The PDK used here is ASAP7 with modified .lib files: the timing, capacitance and power values were changed, while the .lef, .gds and wire RC files are unchanged. All results below are for the modified .lib, and differ from what the original PDK gives.

## src/rtl/des_key_schedule_if.sv

```systemverilog
// Handshake and bus bundle between a DES round datapath and the key schedule.
// master drives the command and consumer-ready side.
// slave (the key schedule) drives subkeys and status.
interface des_key_schedule_if;
  logic        start;
  logic        decrypt;
  logic [63:0] key_in;
  logic        subkey_ready;
  logic        subkey_valid;
  logic [47:0] subkey;
  logic [3:0]  round_idx;
  logic        busy;
  logic        done;
  logic        key_err;

  modport master (
    output start, decrypt, key_in, subkey_ready,
    input  subkey_valid, subkey, round_idx, busy, done, key_err
  );

  modport slave (
    input  start, decrypt, key_in, subkey_ready,
    output subkey_valid, subkey, round_idx, busy, done, key_err
  );
endinterface

```

## src/rtl/des_key_schedule.sv

```systemverilog
// Sequential DES round-key generator: one C/D pair, rotated left (encrypt) or right (decrypt).
// Latency: start at cycle N gives the first subkey at N+2, then one subkey per accepted handshake.
// Backpressure: subkey/round_idx hold while subkey_ready is low. Optional macro DES_KEY_PARITY_CHECK_EN.
module des_key_schedule #(
  parameter logic [15:0] SHIFT_SCHEDULE = 16'h8103
) (
  input logic            clk,
  input logic            rst,
  des_key_schedule_if.slave bus
);

  // Permutation tables in DES bit numbering (bit 1 is the MSB).
  localparam int PC1 [56] = '{
    57, 49, 41, 33, 25, 17,  9,  1, 58, 50, 42, 34, 26, 18,
    10,  2, 59, 51, 43, 35, 27, 19, 11,  3, 60, 52, 44, 36,
    63, 55, 47, 39, 31, 23, 15,  7, 62, 54, 46, 38, 30, 22,
    14,  6, 61, 53, 45, 37, 29, 21, 13,  5, 28, 20, 12,  4
  };
  localparam int PC2 [48] = '{
    14, 17, 11, 24,  1,  5,  3, 28, 15,  6, 21, 10,
    23, 19, 12,  4, 26,  8, 16,  7, 27, 20, 13,  2,
    41, 52, 31, 37, 47, 55, 30, 40, 51, 45, 33, 48,
    44, 49, 39, 56, 34, 53, 46, 42, 50, 36, 29, 32
  };

  typedef enum logic [1:0] {IDLE, LOAD, EMIT, FIN} state_t;

  state_t      state, state_nxt;
  logic [27:0] c_q, d_q, c_nxt, d_nxt;
  logic [55:0] cd_load;
  logic        dir_q;
  logic [3:0]  cnt_q;
  logic        vld_q;
  logic [47:0] subkey_q;
  logic [3:0]  idx_q;
  logic        hs;
  logic        parity_bad;
  logic        busy_c, done_c;

  function automatic logic [55:0] pc1(input logic [63:0] k);
    logic [55:0] r;
    r = '0;
    for (int j = 0; j < 56; j++) r[6'(55 - j)] = k[6'(64 - PC1[j])];
    return r;
  endfunction

  function automatic logic [47:0] pc2(input logic [55:0] cd);
    logic [47:0] r;
    r = '0;
    for (int j = 0; j < 48; j++) r[6'(47 - j)] = cd[6'(56 - PC2[j])];
    return r;
  endfunction

  // True when round r (1..16) rotates by a single bit.
  function automatic logic single_shift(input logic [4:0] r);
    logic [4:0] i;
    i = r - 5'd1;
    return SHIFT_SCHEDULE[i[3:0]];
  endfunction

  function automatic logic [27:0] rotl(input logic [27:0] x, input logic one);
    return one ? {x[26:0], x[27]} : {x[25:0], x[27:26]};
  endfunction

  function automatic logic [27:0] rotr(input logic [27:0] x, input logic one);
    return one ? {x[0], x[27:1]} : {x[1:0], x[27:2]};
  endfunction

  assign cd_load = pc1(bus.key_in);
  assign hs      = vld_q & bus.subkey_ready;

`ifdef DES_KEY_PARITY_CHECK_EN
  logic key_err_q;

  // Any key byte with even parity rejects the start.
  always_comb begin
    parity_bad = 1'b0;
    for (int b = 0; b < 8; b++) parity_bad = parity_bad | ~(^bus.key_in[6'(8 * b) +: 8]);
  end

  // Error flag is refreshed on every accepted start and held otherwise.
  always_ff @(posedge clk) begin
    if (rst)                              key_err_q <= 1'b0;
    else if (state == IDLE && bus.start)  key_err_q <= parity_bad;
  end

  assign bus.key_err = key_err_q;
`else
  assign parity_bad  = 1'b0;
  assign bus.key_err = 1'b0;
`endif

  // State register.
  always_ff @(posedge clk) begin
    if (rst) state <= IDLE;
    else     state <= state_nxt;
  end

  // Next-state decode; EMIT leaves only on the sixteenth handshake.
  always_comb begin
    state_nxt = state;
    case (state)
      IDLE: if (bus.start) state_nxt = parity_bad ? FIN : LOAD;
      LOAD: state_nxt = EMIT;
      EMIT: if (hs && cnt_q == 4'd15) state_nxt = FIN;
      FIN:  state_nxt = IDLE;
      default: state_nxt = IDLE;
    endcase
  end

  // State-decoded status outputs.
  always_comb begin
    busy_c = (state != IDLE);
    done_c = (state == FIN);
  end

  // Next C/D: encrypt steps forward to the following round, decrypt undoes the round just shown.
  always_comb begin
    c_nxt = c_q;
    d_nxt = d_q;
    if (state == LOAD && !dir_q) begin
      c_nxt = rotl(c_q, single_shift(5'd1));
      d_nxt = rotl(d_q, single_shift(5'd1));
    end else if (state == EMIT && !dir_q) begin
      c_nxt = rotl(c_q, single_shift({1'b0, cnt_q} + 5'd2));
      d_nxt = rotl(d_q, single_shift({1'b0, cnt_q} + 5'd2));
    end else if (state == EMIT && dir_q) begin
      c_nxt = rotr(c_q, single_shift(5'd16 - {1'b0, cnt_q}));
      d_nxt = rotr(d_q, single_shift(5'd16 - {1'b0, cnt_q}));
    end
  end

  // Datapath: load C/D on start, register each subkey alongside its round index.
  always_ff @(posedge clk) begin
    if (rst) begin
      c_q      <= '0;
      d_q      <= '0;
      dir_q    <= 1'b0;
      cnt_q    <= '0;
      vld_q    <= 1'b0;
      subkey_q <= '0;
      idx_q    <= '0;
    end else begin
      case (state)
        IDLE: begin
          if (bus.start && !parity_bad) begin
            c_q   <= cd_load[55:28];
            d_q   <= cd_load[27:0];
            dir_q <= bus.decrypt;
            cnt_q <= '0;
          end
        end
        LOAD: begin
          c_q      <= c_nxt;
          d_q      <= d_nxt;
          subkey_q <= pc2({c_nxt, d_nxt});
          idx_q    <= dir_q ? 4'd15 : 4'd0;
          vld_q    <= 1'b1;
        end
        EMIT: begin
          if (hs) begin
            if (cnt_q != 4'd15) begin
              cnt_q    <= cnt_q + 4'd1;
              c_q      <= c_nxt;
              d_q      <= d_nxt;
              subkey_q <= pc2({c_nxt, d_nxt});
              idx_q    <= dir_q ? idx_q - 4'd1 : idx_q + 4'd1;
            end else begin
              vld_q <= 1'b0;
            end
          end
        end
        default: ;
      endcase
    end
  end

  assign bus.subkey_valid = vld_q;
  assign bus.subkey       = subkey_q;
  assign bus.round_idx    = idx_q;
  assign bus.busy         = busy_c;
  assign bus.done         = done_c;

endmodule
```

## src/flat_wrapper.sv

```systemverilog
// flat-port wrapper written by rule: the top's interface ports become plain ports
module des_key_schedule_flat 
#(
  parameter logic [15:0] SHIFT_SCHEDULE = 16'h8103
)
  (clk, rst, bus_start, bus_decrypt, bus_key_in, bus_subkey_ready, bus_subkey_valid, bus_subkey, bus_round_idx, bus_busy, bus_done, bus_key_err);
  des_key_schedule_if bus_i ();
  input logic clk;
  input logic rst;
  input wire logic [$bits(bus_i.start)-1:0] bus_start;
  input wire logic [$bits(bus_i.decrypt)-1:0] bus_decrypt;
  input wire logic [$bits(bus_i.key_in)-1:0] bus_key_in;
  input wire logic [$bits(bus_i.subkey_ready)-1:0] bus_subkey_ready;
  output wire logic [$bits(bus_i.subkey_valid)-1:0] bus_subkey_valid;
  output wire logic [$bits(bus_i.subkey)-1:0] bus_subkey;
  output wire logic [$bits(bus_i.round_idx)-1:0] bus_round_idx;
  output wire logic [$bits(bus_i.busy)-1:0] bus_busy;
  output wire logic [$bits(bus_i.done)-1:0] bus_done;
  output wire logic [$bits(bus_i.key_err)-1:0] bus_key_err;
  assign bus_i.start = bus_start;
  assign bus_i.decrypt = bus_decrypt;
  assign bus_i.key_in = bus_key_in;
  assign bus_i.subkey_ready = bus_subkey_ready;
  assign bus_subkey_valid = bus_i.subkey_valid;
  assign bus_subkey = bus_i.subkey;
  assign bus_round_idx = bus_i.round_idx;
  assign bus_busy = bus_i.busy;
  assign bus_done = bus_i.done;
  assign bus_key_err = bus_i.key_err;
  des_key_schedule #(.SHIFT_SCHEDULE(SHIFT_SCHEDULE)) u_core (.clk(clk), .rst(rst), .bus(bus_i));
endmodule
```

## config.mk

```make
export PLATFORM = asap7
export DESIGN_NAME = des_key_schedule_flat
export DESIGN_NICKNAME = d
export VERILOG_FILES = /design/src/rtl/des_key_schedule_if.sv /design/src/rtl/des_key_schedule.sv /design/src/flat_wrapper.sv
export SDC_FILE = /design/constraint.sdc
export NUM_CORES = 1
export LEC_CHECK = 0
export BC_NLDM_LIB_FILES = /design/modified/asap7sc7p5t_AO_RVT_FF_nldm_211120.lib /design/modified/asap7sc7p5t_INVBUF_RVT_FF_nldm_220122.lib /design/modified/asap7sc7p5t_OA_RVT_FF_nldm_211120.lib /design/modified/asap7sc7p5t_SIMPLE_RVT_FF_nldm_211120.lib /design/modified/asap7sc7p5t_SEQ_RVT_FF_nldm_220123.lib
export BUFFER_PORTS_ARGS = -buffer_cell BUFx2_ASAP7_75t_R
export CAP_MARGIN = 10
export CORE_AREA = 1.5 1.5 14.2 14.4
export CORNER = BC
export CTS_CLUSTER_DIAMETER = 30
export DETAILED_ROUTE_END_ITERATION = 6
export DIE_AREA = 0 0 15.7 15.9
export GPL_TIMING_DRIVEN = 0
export PLACE_DENSITY = 0.95
export SYNTH_ARGS = -nofsm -noshare
export SYNTH_HDL_FRONTEND = slang
export SYNTH_SLANG_ARGS = --single-unit
```

## constraint.sdc

```tcl
# times in ps, capacitances in fF
create_clock -name clk -period 455 [get_ports clk]
set_input_delay 45.5 -clock clk [delete_from_list [all_inputs] [get_ports clk]]
set_output_delay 45.5 -clock clk [all_outputs]
set_load 5 [all_outputs]
```

## asap7_excerpts/config.mk

```make
# Some lines of asap7/config.mk
# A value set with ?= is a default, which the design's own settings replace.
export DONT_USE_CELLS          = *x1p*_ASAP7* *xp*_ASAP7*
export DONT_USE_CELLS          += SDF* ICG*
export IO_PLACER_H             ?= M4
export IO_PLACER_V             ?= M5
export MIN_ROUTING_LAYER       ?= M2
export MIN_CLK_ROUTING_LAYER   ?= M4
export MAX_ROUTING_LAYER       ?= M7
```

## asap7_excerpts/tech.lef

```lef
# Some lines of asap7/lef/asap7_tech_1x_201209.lef
LAYER M1
  TYPE ROUTING ;
  DIRECTION VERTICAL ;
  PITCH 0.036 ;
  WIDTH 0.018 ;
END M1
LAYER M2
  TYPE ROUTING ;
  DIRECTION HORIZONTAL ;
  WIDTH 0.018 ;
  PITCH 0.045 0.036 ;
END M2
LAYER M3
  TYPE ROUTING ;
  DIRECTION VERTICAL ;
  PITCH 0.036 ;
  WIDTH 0.018 ;
END M3
LAYER M4
  TYPE ROUTING ;
  DIRECTION HORIZONTAL ;
  PITCH 0.048 ;
  WIDTH 0.024 ;
END M4
LAYER M5
  TYPE ROUTING ;
  DIRECTION VERTICAL ;
  PITCH 0.048 ;
  WIDTH 0.024 ;
END M5
LAYER M6
  TYPE ROUTING ;
  DIRECTION HORIZONTAL ;
  PITCH 0.064 ;
  WIDTH 0.032 ;
END M6
LAYER M7
  TYPE ROUTING ;
  DIRECTION VERTICAL ;
  PITCH 0.064 ;
  WIDTH 0.032 ;
  TYPE ROUTING ;
  DIRECTION VERTICAL ;
END M7
# Some lines of asap7/lef/asap7sc7p5t_28_R_1x_220121a.lef
SITE asap7sc7p5t
  CLASS CORE ;
  SIZE 0.054 BY 0.270 ;
END asap7sc7p5t
```

## asap7_excerpts/setRC.tcl

```tcl
# Some lines of asap7/setRC.tcl
# Resistance in kohm and capacitance in fF, per um of wire. Final timing uses extracted values instead.
set_layer_rc -layer M2 -resistance 4.62311E-02 -capacitance 1.84542E-01
set_layer_rc -layer M3 -resistance 3.63251E-02 -capacitance 1.53955E-01
set_layer_rc -layer M4 -resistance 2.03083E-02 -capacitance 1.89434E-01
set_layer_rc -layer M5 -resistance 1.93005E-02 -capacitance 1.71593E-01
set_layer_rc -layer M6 -resistance 1.18619E-02 -capacitance 1.76146E-01
set_layer_rc -layer M7 -resistance 1.25311E-02 -capacitance 1.47030E-01
set_wire_rc -signal -resistance 3.23151E-02 -capacitance 1.73323E-01
set_wire_rc -clock -resistance 5.13971E-02 -capacitance 1.44549E-01
```

## asap7_excerpts/modified/cells.lib

```liberty
/* modified .lib (not the original values) */
/* Excerpt of the modified library that the flow read. It holds, for a selection of cell families,
   the type with the most instances after synthesis of the first run. It also covers part of the
   worst setup path after layout of the first run. Some of that path's arcs have their delay table,
   with only the index points near the path's slews and loads. Further tables are examples, with
   their first few index points only. All files have the units and conditions of the first. Other
   cells, attributes and tables are omitted. */
/* /design/modified/asap7sc7p5t_AO_RVT_FF_nldm_211120.lib (modified) */
library (asap7sc7p5t_AO_RVT_FF_nldm_211120) {
  delay_model : table_lookup;
  capacitive_load_unit (1,ff);
  leakage_power_unit : "1pW";
  time_unit : "1ps";
  voltage_unit : "1V";
  nom_voltage : 0.77;
  lu_table_template (delay_template_7x7_x1) {
    variable_1 : input_net_transition;
    variable_2 : total_output_net_capacitance;
  }
  power_lut_template (power_template_7x7_x1) {
    variable_1 : input_transition_time;
    variable_2 : total_output_net_capacitance;
  }
  cell (AO21x1_ASAP7_75t_R) {
    area : 0.08748;
    leakage_power () {
      value : 138.606;
    }
    pin (Y) {
      direction : output;
      function : "(A1 * A2) + (B)";
      timing () {
        related_pin : "A1";
        timing_sense : positive_unate;
        timing_type : combinational;
        cell_rise (delay_template_7x7_x1) {
          index_1 ("5, 10");
          index_2 ("0.72, 1.44, 2.88");
          values ( \
            "10.5827, 12.535, 16.0319", \
            "11.3363, 13.2917, 16.7839" \
          );
        }
      }
      internal_power () {
        related_pin : "B";
        when : "(!A1 * !A2)";
        rise_power (power_template_7x7_x1) {
          index_1 ("5, 10, 20");
          index_2 ("0.72, 1.44, 2.88");
          values ( \
            "0.165669, 0.173463, 0.180222", \
            "0.157714, 0.164127, 0.171123", \
            "0.153056, 0.15887, 0.166258" \
          );
        }
      }
    }
    pin (A1) {
      direction : input;
      capacitance : 0.607608;
    }
    pin (A2) {
      direction : input;
      capacitance : 0.62149;
    }
    pin (B) {
      direction : input;
      capacitance : 0.621774;
    }
  }
}
/* /design/modified/asap7sc7p5t_INVBUF_RVT_FF_nldm_220122.lib (modified) */
library (asap7sc7p5t_INVBUF_RVT_FF_nldm_211120) {
  lu_table_template (delay_template_7x7_x1) {
    variable_1 : input_net_transition;
    variable_2 : total_output_net_capacitance;
  }
  cell (BUFx2_ASAP7_75t_R) {
    area : 0.0729;
    leakage_power () {
      value : 128.728;
    }
    pin (Y) {
      direction : output;
      function : "A";
      timing () {
        related_pin : "A";
        timing_sense : positive_unate;
        timing_type : combinational;
        cell_rise (delay_template_7x7_x1) {
          index_1 ("40, 80");
          index_2 ("2.88, 5.76, 11.52");
          values ( \
            "28.5163, 33.5676, 43.2003", \
            "34.5648, 39.7342, 49.2956" \
          );
        }
        cell_fall (delay_template_7x7_x1) {
          index_1 ("10, 20, 40, 80");
          index_2 ("2.88, 5.76, 11.52, 23.04");
          values ( \
            "21.2115, 25.8685, 34.4046, 50.9771", \
            "25.0667, 29.727, 38.2112, 54.7746", \
            "31.0739, 35.8931, 44.4887, 61.0733", \
            "39.4435, 44.3955, 53.2291, 69.7697" \
          );
        }
      }
    }
    pin (A) {
      direction : input;
      capacitance : 0.807859;
    }
  }
  cell (BUFx3_ASAP7_75t_R) {
    area : 0.08748;
    pin (Y) {
      direction : output;
      function : "A";
      timing () {
        related_pin : "A";
        timing_sense : positive_unate;
        timing_type : combinational;
        cell_fall (delay_template_7x7_x1) {
          index_1 ("20, 40");
          index_2 ("5.76, 11.52, 23.04");
          values ( \
            "26.0711, 31.9903, 43.1619", \
            "32.0152, 38.0509, 49.2755" \
          );
        }
      }
    }
    pin (A) {
      direction : input;
      capacitance : 0.970918;
    }
  }
  cell (INVx1_ASAP7_75t_R) {
    area : 0.04374;
    leakage_power () {
      value : 35.2255;
    }
    pin (Y) {
      direction : output;
      function : "!A";
      timing () {
        related_pin : "A";
        timing_sense : negative_unate;
        timing_type : combinational;
        cell_rise (delay_template_7x7_x1) {
          index_1 ("5, 10, 20");
          index_2 ("0.72, 1.44, 2.88");
          values ( \
            "4.32437, 5.96865, 9.18842", \
            "5.55498, 7.36882, 10.5741", \
            "7.29653, 9.70586, 13.5024" \
          );
        }
      }
    }
    pin (A) {
      direction : input;
      capacitance : 0.799948;
    }
  }
}
/* /design/modified/asap7sc7p5t_OA_RVT_FF_nldm_211120.lib (modified) */
library (asap7sc7p5t_OA_RVT_FF_nldm_211120) {
  lu_table_template (delay_template_7x7_x1) {
    variable_1 : input_net_transition;
    variable_2 : total_output_net_capacitance;
  }
  power_lut_template (power_template_7x7_x1) {
    variable_1 : input_transition_time;
    variable_2 : total_output_net_capacitance;
  }
  cell (OA211x2_ASAP7_75t_R) {
    area : 0.11664;
    leakage_power () {
      value : 105.475;
    }
    pin (Y) {
      direction : output;
      function : "(A1 * B * C) + (A2 * B * C)";
      timing () {
        related_pin : "A1";
        timing_sense : positive_unate;
        timing_type : combinational;
        cell_rise (delay_template_7x7_x1) {
          index_1 ("5, 10, 20");
          index_2 ("1.44, 2.88, 5.76");
          values ( \
            "15.2936, 17.5724, 21.336", \
            "16.4152, 18.6183, 22.4001", \
            "18.5746, 20.8312, 24.5987" \
          );
        }
      }
      internal_power () {
        related_pin : "C";
        when : "(!A1 * A2 * B)";
        rise_power (power_template_7x7_x1) {
          index_1 ("5, 10, 20");
          index_2 ("1.44, 2.88");
          values ( \
            "0.210428, 0.215929", \
            "0.208476, 0.213791", \
            "0.206054, 0.210544" \
          );
        }
      }
    }
    pin (A1) {
      direction : input;
      capacitance : 0.687281;
    }
    pin (A2) {
      direction : input;
      capacitance : 0.724432;
    }
    pin (B) {
      direction : input;
      capacitance : 0.555012;
    }
    pin (C) {
      direction : input;
      capacitance : 0.568021;
    }
  }
}
/* /design/modified/asap7sc7p5t_SIMPLE_RVT_FF_nldm_211120.lib (modified) */
library (asap7sc7p5t_SIMPLE_RVT_FF_nldm_250407) {
  lu_table_template (delay_template_7x7) {
    variable_1 : input_net_transition;
    variable_2 : total_output_net_capacitance;
  }
  cell (AND2x2_ASAP7_75t_R) {
    area : 0.08748;
    cell_leakage_power : 166.329;
    leakage_power () {
      value : 166.329;
    }
    pin (Y) {
      direction : output;
      function : "(A * B)";
      timing () {
        related_pin : "A";
        timing_sense : positive_unate;
        timing_type : combinational;
        cell_rise (delay_template_7x7) {
          index_1 ("5, 10");
          index_2 ("1.44, 2.88");
          values ( \
            "11.4346, 13.3926", \
            "12.1979, 14.154" \
          );
        }
      }
    }
    pin (A) {
      direction : input;
      capacitance : 0.576838;
    }
    pin (B) {
      direction : input;
      capacitance : 0.588551;
    }
  }
  cell (FAx1_ASAP7_75t_R) {
    area : 0.20412;
    cell_leakage_power : 244.322;
    leakage_power () {
      value : 244.322;
    }
    pin (CON) {
      direction : output;
      function : "(!A * !B) + (!A * !CI) + (!B * !CI)";
      timing () {
        related_pin : "A";
        timing_sense : negative_unate;
        timing_type : combinational;
        cell_rise (delay_template_7x7) {
          index_1 ("5, 10, 20");
          index_2 ("0.72, 1.44");
          values ( \
            "12.501, 15.8651", \
            "13.7064, 17.0818", \
            "15.9112, 19.2865" \
          );
        }
      }
    }
    pin (SN) {
      direction : output;
      function : "(A * B * !CI) + (A * !B * CI) + (!A * B * CI) + (!A * !B * !CI)";
    }
    pin (A) {
      direction : input;
      capacitance : 2.5541;
    }
    pin (B) {
      direction : input;
      capacitance : 2.80247;
    }
    pin (CI) {
      direction : input;
      capacitance : 2.06411;
    }
  }
  cell (NAND2x1_ASAP7_75t_R) {
    area : 0.08748;
    cell_leakage_power : 143.125;
    leakage_power () {
      value : 143.125;
    }
    pin (Y) {
      direction : output;
      function : "(!A) + (!B)";
      timing () {
        related_pin : "A";
        timing_sense : negative_unate;
        timing_type : combinational;
        cell_rise (delay_template_7x7) {
          index_1 ("20, 40");
          index_2 ("1.44, 2.88, 5.76, 11.52");
          values ( \
            "17.776, 22.7044, 32.0068, 50.4542", \
            "23.6828, 30.1044, 40.5229, 58.9706" \
          );
        }
      }
    }
    pin (A) {
      direction : input;
      capacitance : 1.31636;
    }
    pin (B) {
      direction : input;
      capacitance : 1.31827;
    }
  }
  cell (NOR2x1_ASAP7_75t_R) {
    area : 0.08748;
    cell_leakage_power : 53.2126;
    leakage_power () {
      value : 53.2126;
    }
    pin (Y) {
      direction : output;
      function : "(!A * !B)";
      timing () {
        related_pin : "A";
        timing_sense : negative_unate;
        timing_type : combinational;
        cell_rise (delay_template_7x7) {
          index_1 ("5, 10");
          index_2 ("0.72, 1.44");
          values ( \
            "5.76612, 7.3715", \
            "6.80184, 8.45846" \
          );
        }
      }
    }
    pin (A) {
      direction : input;
      capacitance : 1.22017;
    }
    pin (B) {
      direction : input;
      capacitance : 1.23669;
    }
  }
  cell (OR3x1_ASAP7_75t_R) {
    area : 0.08748;
    cell_leakage_power : 118.675;
    leakage_power () {
      value : 118.675;
    }
    pin (Y) {
      direction : output;
      function : "(A) + (B) + (C)";
      timing () {
        related_pin : "A";
        timing_sense : positive_unate;
        timing_type : combinational;
        cell_rise (delay_template_7x7) {
          index_1 ("5, 10");
          index_2 ("0.72, 1.44, 2.88");
          values ( \
            "8.58756, 10.3768, 13.7306", \
            "9.79729, 11.5888, 14.949" \
          );
        }
      }
    }
    pin (A) {
      direction : input;
      capacitance : 0.745212;
    }
    pin (B) {
      direction : input;
      capacitance : 0.699033;
    }
    pin (C) {
      direction : input;
      capacitance : 0.736746;
    }
  }
  cell (TIELOx1_ASAP7_75t_R) {
    area : 0.04374;
    cell_leakage_power : 1.51155;
    leakage_power () {
      value : 1.51155;
    }
    pin (L) {
      direction : output;
      function : "0";
    }
  }
  cell (XOR2x2_ASAP7_75t_R) {
    area : 0.16038;
    cell_leakage_power : 175.069;
    leakage_power () {
      value : 175.069;
    }
    pin (Y) {
      direction : output;
      function : "(A * !B) + (!A * B)";
      timing () {
        related_pin : "A";
        timing_sense : non_unate;
        timing_type : combinational;
        cell_rise (delay_template_7x7) {
          index_1 ("5, 10");
          index_2 ("1.44, 2.88");
          values ( \
            "22.7668, 25.3148", \
            "24.2129, 26.765" \
          );
        }
      }
    }
    pin (A) {
      direction : input;
      capacitance : 1.27466;
    }
    pin (B) {
      direction : input;
      capacitance : 1.38463;
    }
  }
}
/* /design/modified/asap7sc7p5t_SEQ_RVT_FF_nldm_220123.lib (modified) */
library (asap7sc7p5t_SEQ_RVT_FF_nldm_220123) {
  lu_table_template (delay_template_7x7) {
    variable_1 : input_net_transition;
    variable_2 : total_output_net_capacitance;
  }
  power_lut_template (passive_power_template_7x1) {
    variable_1 : input_transition_time;
  }
  cell (DFFHQNx1_ASAP7_75t_R) {
    area : 0.2916;
    leakage_power () {
      value : 204.949;
    }
    pin (QN) {
      direction : output;
      function : "IQN";
      timing () {
        related_pin : "CLK";
        timing_sense : non_unate;
        timing_type : rising_edge;
        cell_fall (delay_template_7x7) {
          index_1 ("10, 20, 40");
          index_2 ("1.44, 2.88, 5.76, 11.52");
          values ( \
            "40.6756, 46.9736, 56.6299, 72.7214", \
            "43.6361, 49.9273, 59.5868, 75.7114", \
            "47.9102, 54.2, 63.8593, 79.9725" \
          );
        }
      }
    }
    pin (CLK) {
      direction : input;
      capacitance : 0.563771;
      internal_power () {
        when : "(!D * !QN)";
        fall_power (passive_power_template_7x1) {
          index_1 ("5, 10, 20");
          values ( \
            "0.620447, 0.615439, 0.610982" \
          );
        }
      }
    }
    pin (D) {
      direction : input;
      capacitance : 0.671058;
    }
    ff (IQN,IQNN) {
      clocked_on : "CLK";
      next_state : "!D";
    }
  }
}
```

# results with the modified .lib
# Word-level counts from Yosys, hierarchy flattened
# Memories as Yosys holds them, arrays and structs flattened.
# Cells that the tools add are included.
word_totals:
  regBits: 116
  romBits: 32
  wordCells: 84
  latchBits: 0
  ram_bits: 0
  out_inout_bits: 56
  in_bits: 69
  mem_count: 2
mem_list:
  columns: ["name", "depth", "width", "read_ports", "rd_clocked_by_memory_dff", "write_ports", "line_no", "text"]
  rows:
  - ["(name not given)", 16, 1, 1, 0, 0, "des_key_schedule.sv:58", "return SHIFT_SCHEDULE[i[3:0]];"]
  - ["(name not given)", 16, 1, 1, 0, 0, "des_key_schedule.sv:58", null]
classes:
  bitwise: 1
  order_cmp: 2
  shift: 0
  n_div: 0
  n_eq_ne: 10
  add_sub_neg: 7
  multipliers: 0
  reduce_logical: 16
  mux: 38
ops:
  columns: ["cell", "count"]
  rows:
  - ["two-way mux 28 bit", 16]
  - ["one-hot mux 28 bit (3 select lines)", 2]
  - ["two-way mux 48 bit", 2]
  - ["one-hot mux 48 bit (2 select lines)", 1]
  - ["two-way mux 4 bit", 7]
  - ["one-hot mux 4 bit (2 select lines)", 2]
  - ["subtractor 4 x 1 -> 4 bit, second input constant", 3]
  - ["less-than comparator 4 x 5 -> 1 bit, second input constant", 2]
  - ["adder 4 x 1 -> 4 bit, second input constant", 2]
  - ["one-hot mux 2 bit (4 select lines)", 1]
  - ["AND reduction 4 bit", 2]
  - ["inequality test 2 bit, second input constant", 3]
  - ["AND reduction 3 bit", 2]
  - ["nonzero test 2 bit", 3]
  - ["adder 4 x 2 -> 4 bit, second input constant", 1]
  - ["== test 2 bit, second input constant", 2]
  - ["== test 4 bit, second input constant", 1]
  - ["logical AND 1 bit", 4]
  - ["two-way mux 1 bit", 4]
  - ["two-way mux 2 bit", 2]
  - ["inequality test 2 x 1 -> 1 bit, second input constant", 2]
  - ["inequality test 4 bit, second input constant", 1]
  - ["AND reduction 2 bit", 2]
  - ["subtractor 1 x 4 -> 4 bit, first input constant", 1]
  - ["other kinds (6)", 6]

# Longest topological paths before layout
# Gate-level depths: netlist of the first run.
depth:
  depth_word: 11
  depth_mapped: 8
  ltp_nobuf: 6

# Worst setup path before layout of the first run
# No wires, ideal clock.
synth_path:
  path_kind: "reg2reg"
  startpoint: "reg u_core.cnt_q[0]"
  endpoint: "reg u_core.subkey_q[20], in the netlist u_core.bus.subkey[20]"
  slack_ps: 221.6
  arrival_ps: 218.4
  n_path_buf: 1
  setup_time_ps: 15.0
  stages_incl_launch_ff: 8
  required_ps: 440.0
  synth_period_minus_slack_ps: 233.4
  cell_sequence: "DFFHQNx1 -> AOI211x1 -> BUFx3 -> OR3x1 -> OA211x2 -> OR5x1 -> OA211x2 -> AOI211x1"
synth_between:
  elab_chain_len: 11
  elab_cells_between_ends: 19
  classes_between: "4 x add/sub; 2 x eq/ne; 10 x mux; 1 x reduce/logical; 2 x memory"
synth_lines:
  columns: ["element", "line_no", "text"]
  rows:
  - ["start, declared", "des_key_schedule.sv:32", "logic [3:0] cnt_q;"]
  - ["start signal, assigned", "des_key_schedule.sv:163", "cnt_q <= cnt_q + 4'd1;"]
  - ["subtractor 1 x 4 -> 4 bit", "des_key_schedule.sv:129", "d_nxt = rotr(d_q, single_shift(5'd16 - {1'b0, cnt_q}));"]
  - ["subtractor 4 x 1 -> 4 bit", "des_key_schedule.sv:57", "i = r - 5'd1;"]
  - ["memory (16 x 1 bit)", null, null]
  - ["two-way mux 1 bit (not written as such)", "des_key_schedule.sv:58", null]
  - ["two-way mux 28 bit", "des_key_schedule.sv:66", "return one ? {x[0], x[27:1]} : {x[1:0], x[27:2]};"]
  - ["two-way mux 28 bit", "des_key_schedule.sv:127", "end else if (state == EMIT && dir_q) begin"]
  - ["two-way mux 28 bit", "des_key_schedule.sv:124", "end else if (state == EMIT && !dir_q) begin"]
  - ["two-way mux 28 bit", "des_key_schedule.sv:121", "if (state == LOAD && !dir_q) begin"]
  - ["two-way mux 48 bit", "des_key_schedule.sv:162", "if (cnt_q != 4'd15) begin"]
  - ["two-way mux 48 bit", "des_key_schedule.sv:161", "if (hs) begin"]
  - ["one-hot mux 48 bit (2 select lines)", "des_key_schedule.sv:144", "case (state)"]
  - ["end signal, assigned", "des_key_schedule.sv:156", "subkey_q <= pc2({c_nxt, d_nxt});"]
  - ["end signal, assigned", "des_key_schedule.sv:166", "subkey_q <= pc2({c_nxt, d_nxt});"]
  - ["end, declared", "des_key_schedule.sv:34", "logic [47:0] subkey_q;"]
# Several ways; a longest one is shown, not always the timed one. The select of a mux whose other input is x is not followed.
# A chain may end at the register's enable or synchronous reset.

# Final worst setup path of the first run
layout_path:
  startpoint: "reg u_core.state[1]"
  endpoint: "out bus_busy"
layout_between:
  elab_chain_len: 1
layout_lines:
  columns: ["element", "line_no", "text"]
  rows:
  - ["start, declared", "des_key_schedule.sv:28", "state_t state, state_nxt;"]
  - ["start signal, assigned", "des_key_schedule.sv:96", "else state <= state_nxt;"]
  - ["nonzero test 2 bit", "des_key_schedule.sv:113", "busy_c = (state != IDLE);"]
  - ["end, declared", "flat_wrapper.sv:17", "output wire logic [$bits(bus_i.busy)-1:0] bus_busy;"]
# No other way between the ends.

# Cells and area after synthesis of the first run, for the excerpt's cell types
synth_cells_by_type:
  columns: ["cell_type", "count", "total_area_um2"]
  rows:
  - ["AO21x1", 120, 10.498]
  - ["DFFHQNx1", 94, 27.410]
  - ["BUFx2", 86, 6.269]
  - ["OA211x2", 74, 8.631]
  - ["INVx1", 58, 2.537]
  - ["OR3x1", 56, 4.899]
  - ["AND2x2", 34, 2.974]
  - ["NAND2x1", 26, 2.274]
  - ["NOR2x1", 16, 1.400]
  - ["BUFx3", 13, 1.137]
  - ["FAx1", 1, 0.204]
  - ["XOR2x2", 1, 0.160]
  - ["TIELOx1", 1, 0.044]
  - ["types not in the excerpt (25)", 245, 30.939]
  - ["all cells", 825, 99.377]

# Slew, load and delay along the final worst setup path of the first run
# Loads are pin plus wire capacitance. Wire resistance can move a delay away from a plain table lookup.
layout_path_start:
  path_kind: "reg2out"
  launch_clock_arrival_ps: 67.5
layout_arcs:
  columns: ["cell_type", "arc", "edge_in_out", "input_wire_delay_ps", "input_transition_ps", "load_cap_fF", "arc_delay_ps", "out_arrival_ps"]
  rows:
  - ["DFFHQNx1", "CLK to QN", "rise to fall", 0.0, 28.4, 3.44, 53.5, 121.1]
  - ["BUFx3", "A to Y", "fall to fall", 0.1, 30.5, 8.44, 31.5, 152.7]
  - ["BUFx2", "A to Y", "fall to fall", 0.9, 23.1, 9.55, 35.5, 189.1]
  - ["NAND2x1", "A to Y", "fall to rise", 0.4, 35.3, 5.37, 36.8, 226.4]
  - ["BUFx2", "A to Y", "rise to rise", 0.6, 50.5, 5.26, 34.1, 261.1]
layout_capture:
  arrival_ps: 261.5
  required_ps: 409.5
  slack_ps: 148.0

# results with the modified .lib
==> metrics, run 1 <==
remaining antenna violation count 0; Congestion Overflow GR 0; LEAKAGE just under 100 nW; status finished clean; row cnt between 40 and 50; post-synthesis register bit count between 90 and 100; wirelength, routed about 2800 um; share of post-route cells with drive strength above 1 0.413; largest net degree at the start of global routing 16; vias per cell around 9.0; most common cell in the netlist AO21x1; Final Hold Fails 0; worst r2r src u_core.dir_q; Worst-Margin Slew 82.2 ps; # DRC 0; port buffer count 53; maximum vdd ir drop 2420 uV; sequential element share of the synthesized area 0.276; max-cap violations 0; Die H 15.9 um; Post-CTS Setup Inserts 0; worst hold start bus_key_in[27]; Ys Warns 1; Post-synth ARST share 0; Gate Count Post-Synth 825; FMAX approximately 3300 MHz; # diodes 0; die span in x 15.7 um; CTS sink count 94; CTS H-tree depth 3; final setup vio count 0; reg-to-reg endpoint u_core.bus.subkey[21]; vias in the first global route ~7900; post-synth top area share 0.276; final slew viol count 0; R2R Setup Slk roughly 190 ps; crit path max fanout 10; Hold Path End u_core.d_q[8]; DRT Pass-1 Iters 4; area leader, netlist DFFHQNx1; Arr. time, crit path 262 ps; Final period util 0.675; CTS Hold Bufs 5; total core area ~160 um^2; later-pin clock latency in the skew report 69 ps; hpwl dp between 2000 and 2500 um; Syn-to-layout area delta 9.83%; Netlist Area Pre-Place 99.4 um^2; nets roughly 990; DR iter-0 viols approximately 410; wire length per cell around 2.8 um; CTS tree done; Req. time, crit path 410 ps; RSZ-0062 raised after global routing no; CTS root buf BUFx4; Post-synth top cells 120 x AO21x1, 94 x DFFHQNx1, 86 x BUFx2; minimum clock period 307 ps; PD cells ~8200 mW/mm^2; relative slew slack 0.743; Vias between 9000 and 10000; CTS resizes 0; HP Class in2reg; setup TNS 0 ps; Final Util 0.681; startpoint types register; GRT Util Overall 0.134; Starting Density 0.620; Clock Skews approximately 6.4 ps; cts bufs inserted 9; hold path depth 3; die area 250 um^2; commonest register cell after synthesis DFFHQNx1; # IOs around 130; clock transition at the registers of the reported paths around 28 ps; Clock Path Buffers 2; Worst Setup End Kind primary output; R2R cell count 8; Routability Congestion approximately 0.66; Avg Cell Area, Syn about 0.12 um^2; Netlist cell types 38; synth top area cells DFFHQNx1 28%, AO21x1 11%, OA211x2 8.7%; first-pass GRT wire length around 4200 um; Setup Crit Path Kind reg2out
[stage by stage]
step                power (mW)  instances  setup slack [ps]  cell area [um^2]  hold slack (ps)
finish                   0.893       1015               148               109             2.04
CTS                      0.883       1015               151               109             1.26
detailed placement       0.676        994               202               107             41.5
floorplan                0.623        847               222               100             40.4
global route             0.909       1015               142               109            0.430
global placement         0.673        994               202               107             41.5
[cell usage in the layout, fill, tap and decap left out, types with 2 or more instances in the layout]
master and instances:
NAND2x1 26, BUFx6f 3, OAI21x1 10, OR3x1 56, TIELOx1 23, INVx1 58, AO21x1 120, AND4x1 7
BUFx3 13, OA22x2 13, OR5x1 2, AND2x2 34, OR2x2 12, OAI22x1 6, AOI221x1 3, BUFx4f 3
AO221x1 9, OA21x2 47, NAND3x1 3, NOR2x1 16, NOR3x1 2, AO22x1 7, OA222x2 15, AO32x1 16
BUFx4 9, OR4x1 11, AND3x1 16, BUFx2 144, INVx4 2, BUFx5 3, DFFHQNx1 94, AO31x2 2
AOI211x1 25, AOI21x1 29, OA211x2 74
[worst max-delay path: stages (launching register included)]
cell	delay, ps
DFFHQNx1	54
BUFx3	31
BUFx2	36
NAND2x1	37
BUFx2	34
[registers in the layout, summed over array words and instances, names as in the netlist]
signal,cells
u_core.bus.round_idx,4
u_core.dir_q,1
u_core.bus.subkey_valid,1
u_core.state,2
u_core.bus.subkey,26
u_core.cnt_q,4
u_core.d_q,28
u_core.c_q,28
[layout make-up]
type	instances	area (um^2)
buffer	105	8.19
clock inverter	3	0.248
clock buffer	13	1.59
tap	94	2.74
tie	23	1.01
inverter	59	2.60
multi-input combinational	566	61.1
fill	804	51.2
timing repair buffer	58	4.23
sequential	94	27.4
[cell families after synthesis]
family | Yosys count | synth area share
DFF | 94 | 0.276
other | 1 | 0.000440
buffers and inverters | 164 | 0.109
adders and majority gates | 1 | 0.00205
AOI/OAI and AO/OA | 378 | 0.441
xor gates and xnor gates | 1 | 0.00161
and+or+nand+nor | 186 | 0.171
[worst max-delay path by stage]
stage | start | end | slack [ps] | cells after the start
2_1_floorplan | u_core.cnt_q[0] | u_core.bus.subkey[20] | 222 | 7
3_3_place_gp | u_core.dir_q | u_core.bus.subkey[21] | 202 | 8
3_5_place_dp | u_core.dir_q | u_core.bus.subkey[21] | 202 | 8
4_1_cts | u_core.state[1] | bus_busy | 151 | 4
5_1_grt | u_core.state[1] | bus_busy | 142 | 4
6_report | u_core.state[1] | bus_busy | 148 | 4
[where the power goes]
group / internal, mW / switching, mW
Sequential: 0.300 / 0.0469
Combinational: 0.143 / 0.186
Clock: 0.0925 / 0.124
[routing by layer]
metal  wire length [um]  GRT usage  up-vias
M7                    0          0        -
M6                    1          0        0
M5                  158     0.0472        6
M4                  496     0.0478      183
M3                 1400      0.281     1131
M2                  781      0.273     4638
M1                    -          -     3199
No activity file was read; power rests on OpenSTA's default activity.
==> run 2, diff against run 1 <==
CORE_AREA = 1.5 1.5 15.3 15.5   (was 1.5 1.5 14.2 14.4)
DIE_AREA = 0 0 16.8 17   (was 0 0 15.7 15.9)
PLACE_DENSITY = 0.88   (was 0.95)
clock period = 260 ps   (was 455 ps; I/O delays follow)
# results with the modified .lib
==> run 2 against run 1 <==
  * Critical path type is now reg2reg
  * Largest power group unchanged
  * First-iteration DRC count shrank 34%
  * Total power up 71%
  * Setup slack lost 150 ps
==> metrics, run 2 (synthesis results as in run 1) <==
status finished clean (unchanged); Filler Cell Count 938 (was 804); most common cell after layout, fill and taps aside BUFx2 (unchanged); Congestion Overflow GR 0 (unchanged); LEAKAGE 102 nW (was 98.3 nW); worst r2r src u_core.cnt_q[0] (was u_core.dir_q); Final Hold Fails 0 (unchanged); commonest cells after routing, fill and taps aside 165 x BUFx2, 120 x AO21x1, 89 x DFFHQNx1, 74 x OA211x2, 58 x INVx1 (was 144 x BUFx2, 120 x AO21x1, 94 x DFFHQNx1, 74 x OA211x2, 58 x INVx1); # diodes 0 (unchanged); Top Family by Delay on Critical Path compound AO/OA/AOI/OAI gates (was buffers and inverters); remaining antenna violation count 0 (unchanged); maximum vdd ir drop 4110 uV (was 2420 uV); Syn-to-layout area delta 12.7% (was 9.83%); DRT Pass-1 Iters 4 (unchanged); setup TNS 0 ps (unchanged); Post-Layout Cell Count 1056 (was 1015); share of post-route cells with drive strength above 1 0.439 (was 0.413); clock transition at the registers of the reported paths 30 ps (was 28 ps); nets 1019 (was 986); CP Buf/Inv Count 2 (was 3); max-cap violations 0 (unchanged); die area 286 um^2 (was 250 um^2); crit path launch u_core.cnt_q[0] (was u_core.state[1]); row cnt 51 (was 47); # DRC 0 (unchanged); Die H 17 um (was 15.9 um); vias in the first global route 7858 (was 7903); final setup vio count 0 (unchanged); die span in x 16.8 um (was 15.7 um); crit path cell chain AOI211x1 > OR2x2 > BUFx6f > BUFx2 > OA211x2 > AO21x1 > AO221x1 > AOI21x1 (was BUFx3 > BUFx2 > NAND2x1 > BUFx2); placed insts 1002 (was 994); final slew viol count 0 (unchanged); startpoint types register (unchanged); design area 112 um^2 (was 109 um^2); CTS sink count 94 (unchanged); CTS tree done (unchanged); cts bufs inserted 9 (unchanged); total core area 190 um^2 (was 160 um^2); largest net degree at the start of global routing 17 (was 16); CTS root buf BUFx4 (unchanged); Final Util 0.590 (was 0.681); GRT Util Overall 0.115 (was 0.134); DR iter-0 viols 269 (was 405); HP Class in2reg (unchanged); wire length per cell 2.66 um (was 2.80 um); Worst-Margin Slew 82.4 ps (was 82.2 ps); Clock Skews 7.19 ps (was 6.35 ps); Crit-path slowest cell DFFHQNx2 (was DFFHQNx1); Final period util 0.992; Setup Crit Path Kind reg2reg (was reg2out); crit path max fanout 10 (unchanged); R2R Setup Slk 2 ps (was 186 ps); Placed Area 107 um^2 (about the same); port buffer count 53 (unchanged); Vias 9096 (was 9157); FMAX 3880 MHz; slowest stage delay, CP 59 ps (was 54 ps); Clock Path Buffers 2 (unchanged); PD cells 13700 mW/mm^2 (was 8180 mW/mm^2); hpwl dp 2010 um (was 2020 um); later-pin clock latency in the skew report 71 ps (was 69 ps); worst hold margin 3.23 ps (was 2.04 ps); wirelength, routed 2810 um (was 2840 um); # IOs 125 (unchanged); minimum clock period roughly 260 ps; Req. time, crit path 315 ps (was 410 ps); vias per cell 8.61 (was 9.02); first-pass GRT wire length 4170 um (was 4210 um); CTS H-tree depth 3 (unchanged); Starting Density 0.524 (was 0.620); Arr. time, crit path 313 ps (was 262 ps); worst hold start bus_key_in[9] (was bus_key_in[27]); Routability Congestion 0.665 (was 0.662); relative slew slack 0.743 (about the same); Worst Setup End Kind register (was primary output)
==> run 2: report_power, final <==
| part | switching [mW] | leakage [nW] | internal (mW) |
|---|---|---|---|
| sequential | 0.0813 | 21.1 | 0.526 |
| clock | 0.229 | 1.47 | 0.0999 |
| combinational | 0.327 | 79.0 | 0.265 |
| total | 0.638 | 102 | 0.891 |
==> run 2: cell type report <==
cell class                 count  area, um^2  share of cell area
buffer                       105        8.49              0.0758
clock buffer                   9       0.919             0.00820
clock inverter                 7       0.583             0.00521
inverter                      59        2.60              0.0232
multi-input combinational    566        61.2               0.547
sequential                    94        27.5               0.245
tap                          102        2.97              0.0266
tie                           23        1.01             0.00899
timing repair buffer          91        6.72              0.0600
==> run 2: through the flow <==
step	setup slack (ps)	power [mW]
after global placement	8.31	1.18
after detailed placement	7.37	1.18
final	2.18	1.53
after global routing	-0.825	1.56
after floorplan	26.6	1.09
after CTS	0.246	1.51
==> run 2: tightest hold or removal path, delay by kind of cell <==
family | cells | cell delay (ps)
buffers and inverters | 2 | 29
AO/OA/AOI/OAI | 2 | 32
==> run 2: path summary, 6_finish.rpt <==
kind | to | cells past startpoint
setup / recovery | u_core.d_q[20] | 8
hold / removal | u_core.d_q[26] | 4
setup reg to reg | u_core.d_q[20] | 8
hold reg to reg | u_core.bus.subkey[7] | 1
==> run 2: layer usage <==
metal,up-vias,track usage,wire [um]
M2,4689,0.245,853
M7,-,0,0
M3,993,0.245,1380
M4,140,0.0377,466
M5,9,0.0293,108
M1,3265,-,-
M6,0,0,6
==> run 2: timing repair <==
| item | CTS | global route |
|---|---|---|
| cloned | 1 | 0 |
| gates resized for setup | 7 | 13 |
| endpoints found under the setup margin | 2 | 38 |
| pin swaps | 0 | 2 |
| endpoints found under the hold margin | 23 | 0 |
| hold buffers | 32 | 0 |
| setup buffers | 3 | 2 |
==> run 3, diff against run 2 <==
CORE_AREA = 1.5 1.5 11.3 21.2   (was 1.5 1.5 15.3 15.5)
DIE_AREA = 0 0 12.8 22.7   (was 0 0 16.8 17)
MAX_ROUTING_LAYER = M5   (was unset)
# results with the modified .lib
==> run 3 against run 2 <==
  * The flow now finishes with violations (negative setup slack)
  * Sequential share of layout area fell by 0.34 points
  * Combinational power increased by 1%
  * Clock-buffer cell count increased by 2
  * Critical path depth up 1
  * Sequential cell count unchanged
  * Largest cell class unchanged
  * Largest power group unchanged
  * Highest routed layer is now M5
==> metrics, run 3 (synthesis results as in run 1) <==
status complete, but fails checks (was finished clean); failing checks negative setup slack; nets 1021 (was 1019); max-cap violations 0 (unchanged); later-pin clock latency in the skew report 70 ps (was 71 ps); startpoint types register (unchanged); commonest cells after routing, fill and taps aside 166 x BUFx2, 120 x AO21x1, 89 x DFFHQNx1, 74 x OA211x2, 59 x INVx1 (was 165 x BUFx2, 120 x AO21x1, 89 x DFFHQNx1, 74 x OA211x2, 58 x INVx1); vias in the first global route 8270 (was 7858); hold path depth 5 (was 4); CTS root buf BUFx4 (unchanged); port buffer count 53 (unchanged); share of post-route cells with drive strength above 1 0.439 (about the same); worst hold margin 1.76 ps (was 3.23 ps); R2R cell count 9 (was 8); DR iter-0 viols 287 (was 269); hpwl dp 2330 um (was 2010 um); Vias 9082 (was 9096); wirelength, routed 3050 um (was 2810 um); Req. time, crit path 315 ps (about the same); DRT Pass-1 Iters 4 (unchanged); die area 291 um^2 (was 286 um^2); first-pass GRT wire length 4430 um (was 4170 um); minimum clock period 266 ps (was 258 ps); vias per cell 8.26 (was 8.61); HP Class in2reg (unchanged); Worst Setup End Kind register (unchanged); most common cell after layout, fill and taps aside BUFx2 (unchanged); GRT Util Overall 0.160 (was 0.115); Final Hold Fails 0 (unchanged); clock transition at the registers of the reported paths 29 ps (was 30 ps); cts bufs inserted 9 (unchanged); Starting Density 0.523 (was 0.524); row cnt 72 (was 51); R2R Setup Slk -6 ps (was 2 ps); Power, Total 1.57 mW (was 1.53 mW); PD cells 13800 mW/mm^2 (was 13700 mW/mm^2); Congestion Overflow GR 0 (unchanged); Clock Path Buffers 2 (unchanged); maximum vdd ir drop 3550 uV (was 4110 uV); wire length per cell 2.78 um (was 2.66 um); remaining antenna violation count 0 (unchanged); Clock Skews 4.77 ps (was 7.19 ps); final setup vio count 6 (was 0); RSZ-0062 raised after global routing yes; Setup Crit Path Kind reg2reg (unchanged); relative slew slack 0.740 (was 0.743); total core area 190 um^2 (about the same); Arr. time, crit path 321 ps (was 313 ps); CTS tree done (unchanged); worst setup margin -6.02 ps (was 2.18 ps); setup TNS -26.6 ps (was 0 ps); die span in x 12.8 um (was 16.8 um); Die H 22.7 um (was 17 um); Final period util 1.02 (was 0.992); Final Util 0.598 (was 0.590); CTS H-tree depth 3 (unchanged); Syn-to-layout area delta 14.2% (was 12.7%); FMAX 3760 MHz (was 3880 MHz); crit path max fanout 10 (unchanged); CTS sink count 94 (unchanged); # IOs 125 (unchanged); # DRC 0 (unchanged); Routability Congestion 0.707 (was 0.665); largest net degree at the start of global routing 16 (was 17); final slew viol count 0 (unchanged); LEAKAGE 102 nW (about the same); Worst-Margin Slew 83.1 ps (was 82.4 ps); # diodes 0 (unchanged)
==> run 3: area by class of cell <==
cell class                 instances  area [um^2]
buffer                           105         8.41
clock buffer                      11         1.36
clock inverter                     5        0.335
fill                             982         76.5
inverter                          59         2.60
multi-input combinational        566         61.2
sequential                        94         27.5
tap                              144         4.20
tie                               23         1.01
timing repair buffer              93         6.95
==> run 3: routing by layer <==
metal | track usage | vias to the layer above | share of wire | wire [um]
M1 | - | 3269 | - | -
M2 | 0.199 | 4757 | 0.26 | 783
M3 | 0.285 | 839 | 0.55 | 1670
M4 | 0.0255 | 217 | 0.092 | 281
M5 | 0.0852 | 0 | 0.10 | 320
M6 | - | 0 | 0 | 0
M7 | - | - | 0 | 0
==> run 3: worst paths after layout <==
check	from	to
worst max-delay path	u_core.state[1]	u_core.bus.subkey[5]
worst min-delay path	bus_decrypt	u_core.dir_q
worst max register to register	u_core.state[1]	u_core.bus.subkey[5]
worst min register to register	u_core.bus.subkey[21]	u_core.bus.subkey[21]
==> run 3: report_power, final <==
group | switching (mW) | total (mW) | leakage (nW) | internal [mW]
Sequential | 0.0820 | 0.608 | 21.1 | 0.526
Combinational | 0.334 | 0.599 | 79.4 | 0.265
Clock | 0.220 | 0.360 | 1.87 | 0.140
Total | 0.636 | 1.57 | 102 | 0.931
==> run 3: stage by stage <==
stage	area (um^2)	std cells	setup WS (ps)
2_1_floorplan	100	847	26.6
3_3_place_gp	108	1044	4.67
3_5_place_dp	108	1044	3.07
4_1_cts	113	1095	-0.823
5_1_grt	114	1100	-8.94
6_report	114	1100	-6.02
==> run 3: worst max-delay path: stages, from the launching register on <==
cell      delay (ps)
DFFHQNx1          49
BUFx3             22
INVx2             13
AND3x1            12
BUFx2             28
BUFx3             37
OA211x2           27
OR4x1             26
OA211x2           23
AOI211x1           9
==> run 3: repair_timing <==
action	4_1_cts	5_1_grt
pin swaps	1	2
gates resized for setup	10	7
hold buffers	31	2
setup buffers	4	3
setup endpoints to repair	9	20
hold endpoints to repair	21	2
